<file path="src/rtl/mult_seq_ctrl.sv">
// mult_seq_ctrl: sequential shift-add multiplier with an internal controller.
// One multiplier bit is consumed per CALC cycle. The loop exits early as soon
// as the remaining multiplier bits are all zero. Signed operands are reduced
// to magnitudes, multiplied unsigned, and the sign is applied in FIX.
//
// Ports:
//   Clk         clock, rising edge
//   reset       synchronous active-high reset
//   start       request, accepted only in IDLE
//   signed_mode 1 = two's complement operands/product (sampled with start)
//   a_data      multiplicand, WA bits (sampled with start)
//   b_data      multiplier, WB bits (sampled with start)
//   P           product, WA+WB bits, held until the next FIX
//   busy        high from the cycle after an accepted start through DONE
//   done        one-cycle pulse when P is valid
//   b_zero      high with done when the captured |b| was zero
module mult_seq_ctrl #(
  parameter int unsigned WA = 8,
  parameter int unsigned WB = 4
) (
  input  logic             Clk,
  input  logic             reset,
  input  logic             start,
  input  logic             signed_mode,
  input  logic [WA-1:0]    a_data,
  input  logic [WB-1:0]    b_data,
  output logic [WA+WB-1:0] P,
  output logic             busy,
  output logic             done,
  output logic             b_zero
);

  localparam int unsigned WP = WA + WB;

  typedef enum logic [1:0] {IDLE, CALC, FIX, DONE} state_t;

  state_t          state, state_nxt;
  logic [WP-1:0]   a_reg;
  logic [WP-1:0]   acc;
  logic [WB-1:0]   b_reg;
  logic            neg;
  logic            zflag;

  logic            a_neg, b_neg;
  logic [WA-1:0]   a_mag;
  logic [WB-1:0]   b_mag;

  // Magnitudes of the raw operands; the most-negative value maps to
  // 2^(W-1), which still fits as a W-bit unsigned number.
  always_comb begin
    a_neg = signed_mode & a_data[WA-1];
    b_neg = signed_mode & b_data[WB-1];
    a_mag = a_neg ? -a_data : a_data;
    b_mag = b_neg ? -b_data : b_data;
  end

  // State register
  always_ff @(posedge Clk) begin
    if (reset) state <= IDLE;
    else       state <= state_nxt;
  end

  // Next-state logic
  always_comb begin
    state_nxt = state;
    case (state)
      IDLE: if (start) state_nxt = CALC;
      CALC: if (b_reg == '0) state_nxt = FIX;
      FIX:  state_nxt = DONE;
      DONE: state_nxt = IDLE;
      default: state_nxt = IDLE;
    endcase
  end

  // Outputs decode the state flop only, so nothing combinational reaches
  // them from the inputs.
  always_comb begin
    busy   = (state != IDLE);
    done   = (state == DONE);
    b_zero = (state == DONE) & zflag;
  end

  // Datapath
  always_ff @(posedge Clk) begin
    if (reset) begin
      a_reg <= '0;
      b_reg <= '0;
      acc   <= '0;
      neg   <= 1'b0;
      zflag <= 1'b0;
      P     <= '0;
    end else begin
      case (state)
        IDLE: begin
          if (start) begin
            a_reg <= WP'(a_mag);
            b_reg <= b_mag;
            acc   <= '0;
            neg   <= signed_mode & (a_data[WA-1] ^ b_data[WB-1]);
            zflag <= (b_mag == '0);
          end
        end
        CALC: begin
          if (b_reg != '0) begin
            if (b_reg[0]) acc <= acc + a_reg;
            a_reg <= a_reg << 1;
            b_reg <= b_reg >> 1;
          end
        end
        FIX: P <= neg ? -acc : acc;
        default: ;
      endcase
    end
  end

endmodule

</file>
<file path="config.mk">
export PLATFORM = ihp-sg13g2
export DESIGN_NAME = mult_seq_ctrl
export DESIGN_NICKNAME = d
export VERILOG_FILES = /design/src/rtl/mult_seq_ctrl.sv
export SDC_FILE = /design/constraint.sdc
export NUM_CORES = 1
export LEC_CHECK = 0
export ABC_CLOCK_PERIOD_IN_PS = 1350
export BUFFER_PORTS_ARGS = -buffer_cell sg13g2_buf_1
export CORE_UTILIZATION = 50
export CTS_CLUSTER_SIZE = 7
export DETAILED_ROUTE_END_ITERATION = 10
export GPL_TIMING_DRIVEN = 0
export PLACE_DENSITY_LB_ADDON = 0.3
export SETUP_SLACK_MARGIN = 0.02
export SLEW_MARGIN = 20
export SYNTH_ARGS = -nofsm -noshare
export SYNTH_HDL_FRONTEND = slang
export SYNTH_SLANG_ARGS = --single-unit
</file>
<file path="constraint.sdc">
create_clock -name Clk -period 1.35 [get_ports Clk]
set_input_delay 0.27 -clock Clk [delete_from_list [all_inputs] [get_ports Clk]]
set_output_delay 0.27 -clock Clk [all_outputs]
set_load 0.01 [all_outputs]
</file>
Yosys cells after proc, flatten, opt, wreduce, memory -nomap -nowiden

Cells that the tools add are included.

Add/subtract/negate cells: 4
Equal/unequal tests: 7
Multiplexer cells: 16
Bitwise logic cells: 5
Reduce and logical (&&, ||, !) cells: 10

Operator list:

| operator             | number |
|---|---|
| $mux W12             | 6 |
| $pmux W12 S2         | 2 |
| $add A12 B12 Y12     | 1 |
| $mux W4              | 3 |
| $neg A12 Y12         | 1 |
| $logic_not A4 Y1     | 2 |
| $mux W8              | 1 |
| $ne A2 B2 Y1 const B | 4 |
| $neg A8 Y8           | 1 |
| $pmux W2 S4          | 1 |
| $pmux W4 S2          | 1 |
| $and A1 B1 Y1        | 4 |
| $eq A2 B2 Y1 const B | 2 |
| $mux W2              | 2 |
| $neg A4 Y4           | 1 |
| $reduce_and A2 Y1    | 2 |
| $reduce_and A4 Y1    | 1 |
| $reduce_bool A2 Y1   | 2 |
| $reduce_bool A4 Y1   | 1 |
| $reduce_and A3 Y1    | 1 |
| $eq A2 B1 Y1 const B | 1 |
| $logic_not A2 Y1     | 1 |
| $xor A1 B1 Y1        | 1 |

Flip-flop bits (word level): 44
Input bits: 16
Output and inout port bits: 15
Logic and storage cells: 49

Longest topological paths before layout

Gate-level depths: netlist (run 1).

Depth after elaboration: 4
Gate-level depth with buffers: 10
Depth with buffers taken out: 9

Worst setup path before layout (run 1)

Ideal clock, no wire load.

Kind: flip-flop to flip-flop
From: register acc[0]
To: register acc[10]
Setup time: 119 ps
Arrival time: 1315 ps
Required time: 1231 ps
Setup slack: -84 ps
Stages on the path, launching flop included: 10
Buffers on the path: 0
Period minus slack after synthesis: 1434 ps
Cell sequence: dfrbpq_1 -> nand2_1 -> o21ai_1 -> a21o_2 -> a22oi_1 -> or3_2 -> a21oi_2 -> xnor2_1 -> mux2_1 -> a21o_1

Cells in the longest elaborated chain, start to end: 4

RTL lines:

| element                | RTL line | text |
|---|---|---|
| from (decl)            | 39       | `logic [WP-1:0] acc;` |
| from (signal assigned) | 105      | `if (b_reg[0]) acc <= acc + a_reg;` |
| $add A12 B12 Y12       | 105      |  |
| $mux W12               | 105      |  |
| $mux W12               | 104      | `if (b_reg != '0) begin` |
| $pmux W12 S2           | 93       | `case (state)` |

Every way passes these cells. The select of a mux whose other input is x is not followed.
A chain may end at the register's enable or synchronous reset.

Final worst setup path (run 1)

From: register acc[6]
To: register acc[10]

The elaborated chain is that of the path after synthesis.

==> flow_summary.yaml, run 1 <==
job:
  max_cap_violations: 0
cts:
  cts_tree: "built"
  cts_sinks: 44
  h-tree-depth: 3
  clk_pin_slew_ps: 50
  clk_latency_ps: 240
  cts_hold_buffers: 0
  cts_buffer_depth: 2
  cts_buffers: 9
  clock-root-buffer: "buf_4"
cells_and_area:
  layout-drive-gt1-share_pct: 11.51
  antennaDiodeCount: 0
  syn_to_final_growth_pct: 25.40
  nNetsFinal: 541
logic_synthesis:
  synth_seq_area_share_pct: 41.34
  syn_area_mm2: 0.005215
  synthCells: 374
  syn_avg_cell_area_um2: 13.94
  ys.flop_type: "dfrbpq_1"
  yosysWarnings: 1
  synth_seq_cells: 44
  synth_top_area_share_pct: 41.34
  synth_top_area_cell: "dfrbpq_1"
  netlist_top_cells_area: "dfrbpq_1, a21oi_1, nand2_1, nor2_1, o21ai_1"
  synth_cell_types: 34
timing:
  slew_headroom_pct: 91.23
  drv_fanout: 0
  hold_violations: 0
  hold_slack_ps: 265.5
  setup_tns_ps: -474.8
  max_freq_ghz: 0.6946
  worst_slew_pin_slew_ps: 219.9
  drv_slew: 0
  grt_setup_unrepaired: "true"
  skew_ps: 7.426
  finalCriticalPeriod_ps: 1440
  setup_viol: 8
  fin_ws_ps: -89.75
  period_share_pct: 106.6
setup_path:
  startpoint: "acc[6]$_SDFFE_PP0P_"
  r2r_slack_ps: -90
  reg2reg_from: "acc[6]$_SDFFE_PP0P_"
  cp-endpoint: "acc[10]$_SDFFE_PP0P_"
  path_class: "reg2reg"
  crit_slowest_cell: "dfrbpq_1"
  cp_cell_sequence: "nor2_2 -> nand3b_1 -> a21oi_2 -> a22oi_1 -> or3_2 -> a21oi_2 -> xnor2_1 -> mux2_1 -> a21o_1"
  critPathArrivalTime_ps: 1570
  reg2reg_depth: 9
  timing.rr.end: "acc[10]$_SDFFE_PP0P_"
  crit_required_ps: 1480
  max_stage_delay_ps: 240
  cpMostUsedCell: "a21oi_2"
  crit_path_end_kind: "flop"
  start_kind: "flop"
  path_max_fanout: 6
detailed_routing:
  vias: 3069
  drt-initial-drc-count: 241
  wire_per_inst_um: 21.72
  dr.pass1.iters: 5
  drc: 0
  drtAntennaViolNets: 0
  wl_metal4_um: 993
  totalWireLength_mm: 11.51
  viasPerCell: 5.791
  wl_metal2_mm: 5.802
  wl_metal3_mm: 4.680
placed_design:
  dp_hpwl_mm: 8.252
  place_ws_ps: -329.1
  gp_congestion: 0.5188
  numPortBuffers: 30
die:
  die_y_um: 137.1
  die_width_um: 137.1
  start_util_pct: 52.14
  rows: 26
  nWellTaps: 0
  coreArea_mm2: 0.01000
  ios: 31
  die_area_mm2: 0.01880
grt:
  grt_overflow: 0
  antenna_found_initial: 0
  grt_pass1_vias: 2878
  grt_usage_pct: 8.250
  grt_max_degree: 9
  grt_first_pass_wirelength_mm: 17.93
min_path:
  hold_start: "a_data[0]"
  holdCritPathClass: "in2reg"
pwr:
  ir_drop_v: 0.01131
  p_leak_nw: 244.4
  powerDensity_mw_per_mm2: 461.6
status:
  violations: "negative setup slack"
  outcome: "finished with violations"
worst max-delay path, delay by kind of cell (launching register included):
kind	cells	cell delay [ps]
XOR/XNOR	1	100
flip-flops	1	240
AO/OA/AOI/OAI	4	400
multiplexers	1	170
AND/OR/NAND/NOR	3	410
cell families (layout without fill, tap and decap cells):
family | after synthesis | after routing | share of synthesized area [%]
flip-flops | 44 | 44 | 41.34
buffers and inverters | 32 | 145 | 4.524
AND/OR/NAND/NOR | 177 | 177 | 28.95
XOR/XNOR | 27 | 27 | 7.516
multiplexers | 2 | 2 | 0.6959
AO/OA/AOI/OAI | 91 | 91 | 16.84
other | 1 | 44 | 0.1392
worst min path at each step:
stage,to,depth (start not counted),slack (ps)
2_1_floorplan,zflag$_SDFFE_PP0P_,2,280
3_3_place_gp,P[9]$_SDFFE_PP0P_,2,280
3_5_place_dp,P[10]$_SDFFE_PP0P_,2,280
4_1_cts,a_reg[0]$_SDFFE_PP0P_,3,250
5_1_grt,a_reg[0]$_SDFFE_PP0P_,3,250
6_report,a_reg[0]$_SDFFE_PP0P_,3,270
what timing repair did:
action                     in CTS  in global routing
resized for setup              26                 19
setup buffers                  24                 34
pin swaps                      15                 20
setup endpoints to repair      26                 25
cell usage in the layout (no fill, tap or decap), types with 2 or more instances in the layout:
| cell | synthesis | final |
|---|---|---|
| a21o_1 | 3 | 3 |
| nand4_1 | 5 | 5 |
| buf_2 | 0 | 7 |
| or4_1 | 2 | 2 |
| or3_1 | 3 | 3 |
| nand2_1 | 51 | 45 |
| dfrbpq_1 | 44 | 30 |
| inv_1 | 15 | 19 |
| nor2b_1 | 5 | 5 |
| nor4_1 | 5 | 5 |
| nor2_1 | 51 | 46 |
| tiehi | 1 | 44 |
| o21ai_1 | 32 | 32 |
| nand3b_1 | 5 | 5 |
| and2_1 | 12 | 11 |
| nand2_2 | 0 | 6 |
| a221oi_1 | 2 | 2 |
| xnor2_1 | 18 | 18 |
| a22oi_1 | 8 | 8 |
| nor3_1 | 12 | 11 |
| and3_1 | 2 | 2 |
| dfrbpq_2 | 0 | 14 |
| or2_1 | 5 | 5 |
| nand2b_1 | 2 | 2 |
| buf_1 | 14 | 105 |
| nand3_1 | 13 | 13 |
| a21oi_2 | 2 | 8 |
| xor2_1 | 9 | 9 |
| mux2_1 | 2 | 2 |
| a21oi_1 | 43 | 37 |
| buf_4 | 2 | 13 |
| nor2_2 | 0 | 5 |
metal layers:
metal   GRT usage (%)  up-vias  part of all wire, %
Metal5              0        -                 0.30
Metal4         0.4897        3                  8.6
Metal3          11.72      155                   41
Metal2          22.21     1338                   50
Metal1              -     1573                    -
final cells by class:
type / instances / area (um2)
clock buffer: 12 / 152.4
tie: 44 / 319.3
buffer: 14 / 116.1
sequential: 44 / 2181
fill: 523 / 3462
clock inverter: 4 / 21.77
multi-input combinational: 297 / 2898
inverter: 15 / 81.65
timing repair buffer: 100 / 769.3
through the flow:
stage,cell area (um2),power [mW],instances,util [%]
after global routing,6539,3.162,530,65.38
after CTS,6309,2.989,503,63.08
after floorplan,5536,2.212,417,-
after detailed placement,5877,2.364,464,58.76
final,6539,3.018,530,65.38
after global placement,5753,2.323,447,57.53
where the power goes:
part           switching [mW]  internal (mW)
Sequential             0.0542           1.86
Combinational           0.305          0.199
Clock                   0.319          0.279
Total                   0.678           2.34
synth_stat cells, types with 5 or more instances:
| master | instances |
|---|---|
| dfrbpq_1 | 44 |
| or2_1 | 5 |
| nand4_1 | 5 |
| inv_1 | 15 |
| nand3b_1 | 5 |
| buf_1 | 14 |
| xnor2_1 | 18 |
| o21ai_1 | 32 |
| nor2b_1 | 5 |
| and2_1 | 12 |
| nor2_1 | 51 |
| nor3_1 | 12 |
| nand3_1 | 13 |
| nor4_1 | 5 |
| a22oi_1 | 8 |
| nand2_1 | 51 |
| a21oi_1 | 43 |
| xor2_1 | 9 |
(Power assumes the default switching activity.)
==> run 2: changes to the inputs <==
Settings changed: ABC_CLOCK_PERIOD_IN_PS 1350 to 1500, SLEW_MARGIN 20 to not set.
Clock period 1.35 ns to 1.5 ns, I/O delays scaled along.
==> run 2 against run 1 <==
Net effect:
- the flow now finishes without violations
- cell count shrank 5.7%
- fmax is 3.8% lower
- via count down 4.7%
- non-clock buffer count decreased by 27
- sequential share of layout area grew 1.3 points
- register-to-register slack gained 90 ps
- global-route usage is 0.64 points lower
- first-iteration DRC count shrank 4.6%
- worst setup slack gained 93 ps
- combinational power down 19%
- largest cell class unchanged
==> flow_summary.yaml, run 2 (synthesis gave the netlist of run 1 again) <==
status:
  outcome: "finished clean"
job:
  max_cap_violations: 0
cells_and_area:
  layout-drive-gt1-share_pct: 9.800
  antennaDiodeCount: 0
  num-fill-cells: 554
  multiInputGateArea_mm2: 0.002872
  layout_commonest_cell: "buf_1"
  final_cell_mix: "buf_1, nor2_1, nand2_1, tiehi, a21oi_1"
  regArea_mm2: 0.002179
  nNetsFinal: 514
  syn_to_final_growth_pct: 20.46
grt:
  antenna_found_initial: 0
  grt_max_degree: 9
  grt_usage_pct: 7.612
  grt_first_pass_wirelength_mm: 16.70
  grt_pass1_vias: 2744
  grt_overflow: 0
setup_path:
  crit_path_end_kind: "flop"
  start_kind: "flop"
  max_stage_delay_ps: 200
  crit_slowest_cell: "dfrbpq_2"
  cpMostUsedCell: "o21ai_1"
  crit_required_ps: 1600
  path_max_fanout: 6
  path_class: "reg2reg"
  cp_cell_sequence: "buf_8 -> nor2_2 -> o21ai_1 -> a21o_2 -> a21oi_2 -> o21ai_1 -> a21oi_1 -> o21ai_1 -> a21oi_1 -> nand3b_1"
  critPathArrivalTime_ps: 1600
placed_design:
  numPortBuffers: 30
  dp_hpwl_mm: 8.112
  gp_congestion: 0.5142
  place_ws_ps: -166.6
pwr:
  clockPowerShare_pct: 19.1
  p_leak_nw: 254.7
  pwr-share-comb_pct: 15.5
  p_int_mw: 2.059
  seq_power_share_pct: 65.4
  p_switching_uw: 578.4
  ir_drop_v: 0.004573
  p_sw_share_pct: 21.93
  power_mw: 2.638
  powerDensity_mw_per_mm2: 419.9
timing:
  finalCriticalPeriod_ps: 1497
  fin_ws_ps: 2.920
  worst_slew_pin_slew_ps: 250.4
  grt_setup_unrepaired: "true"
  setup_tns_ps: 0
  drv_slew: 0
  hold_violations: 0
  max_freq_ghz: 0.6680
  setup_viol: 0
  skew_ps: 4.901
  period_share_pct: 99.81
  drv_fanout: 0
  slew_headroom_pct: 90.01
detailed_routing:
  dr.pass1.iters: 4
  drtAntennaViolNets: 0
  vias: 2926
  viasPerCell: 5.852
  wl_metal2_mm: 5.572
  wl_metal3_mm: 4.492
  totalWireLength_mm: 10.74
  wl_metal4_um: 628
  drt-initial-drc-count: 230
  wire_per_inst_um: 21.48
  drc: 0
die:
  die_width_um: 137.1
  ios: 31
  start_util_pct: 52.14
  die_area_mm2: 0.01880
  nWellTaps: 0
  die_y_um: 137.1
  coreArea_mm2: 0.01000
  rows: 26
cts:
  clk_pin_slew_ps: 50
  cts_hold_buffers: 0
  cts_buffer_depth: 2
  cts_buffers: 9
  cts_tree: "built"
  h-tree-depth: 3
  clk_latency_ps: 230
  cts_sinks: 44
  clock-root-buffer: "buf_4"
min_path:
  holdCritPathClass: "reg2reg"
==> run 2: cell types whose count changed in the layout (fill, tap and decap cells not counted), sizes merged <==
cell  delta
buf     -30
==> run 2: layout make-up <==
class                      instances  share of cell area [%]
clock inverter                     4                  0.3466
clock buffer                       9                   2.080
inverter                          15                   1.300
tie                               44                   5.084
buffer                            16                   2.080
multi-input combinational        297                   45.73
sequential                        44                   34.69
timing repair buffer              71                   8.694
==> run 2: stage by stage <==
step                area, um2  hold WS, ps  cells  util [%]
floorplan                5527        282.5    417         -
global placement         5744        280.4    447     57.44
detailed placement       5868        288.1    464     58.67
CTS                      6118        291.5    488     61.18
global route             6281        300.3    500     62.81
finish                   6281        295.8    500     62.81
==> run 2: layer usage <==
metal	global-route usage, %	vias to the layer above	part of all wire, %
Metal5	0	-	0.44
Metal4	0.2449	6	5.8
Metal3	11.57	109	42
Metal2	19.69	1295	52
Metal1	-	1516	-
==> run 2: repair_timing <==
| action | 4_1_cts | 5_1_grt |
|---|---|---|
| setup buffers | 12 | 14 |
| gates resized for setup | 10 | 23 |
| endpoints found under the hold margin | 0 | 0 |
| setup endpoints to repair | 14 | 24 |
| pin swaps | 8 | 21 |
==> run 2: power by group through the flow <==
stage / logic [mW] / registers (mW) / clock network [mW]
2_1_floorplan: 0.262 / 1.73 / 0
3_3_place_gp: 0.351 / 1.74 / 0
3_5_place_dp: 0.382 / 1.74 / 0
4_1_cts: 0.386 / 1.72 / 0.515
5_1_grt: 0.459 / 1.73 / 0.564
6_report: 0.409 / 1.73 / 0.503
==> run 2: worst paths after layout <==
path | end | slack (ps) | cells past startpoint | from
worst max-delay path | acc[6]$_SDFFE_PP0P_ | 3 | 10 | acc[1]$_SDFFE_PP0P_
worst min-delay path | P[10]$_SDFFE_PP0P_ | 300 | 2 | P[10]$_SDFFE_PP0P_
worst max register to register | acc[6]$_SDFFE_PP0P_ | 3 | 10 | acc[1]$_SDFFE_PP0P_
worst min register to register | P[10]$_SDFFE_PP0P_ | 300 | 2 | P[10]$_SDFFE_PP0P_
==> run 2: worst max-delay path: cells and delay by family, from the launching register on <==
| family | cells | cell delay [ps] |
|---|---|---|
| AO/OA/AOI/OAI | 7 | 950 |
| flip-flops | 1 | 200 |
| AND/OR/NAND/NOR | 2 | 140 |
| buffers and inverters | 1 | 80 |
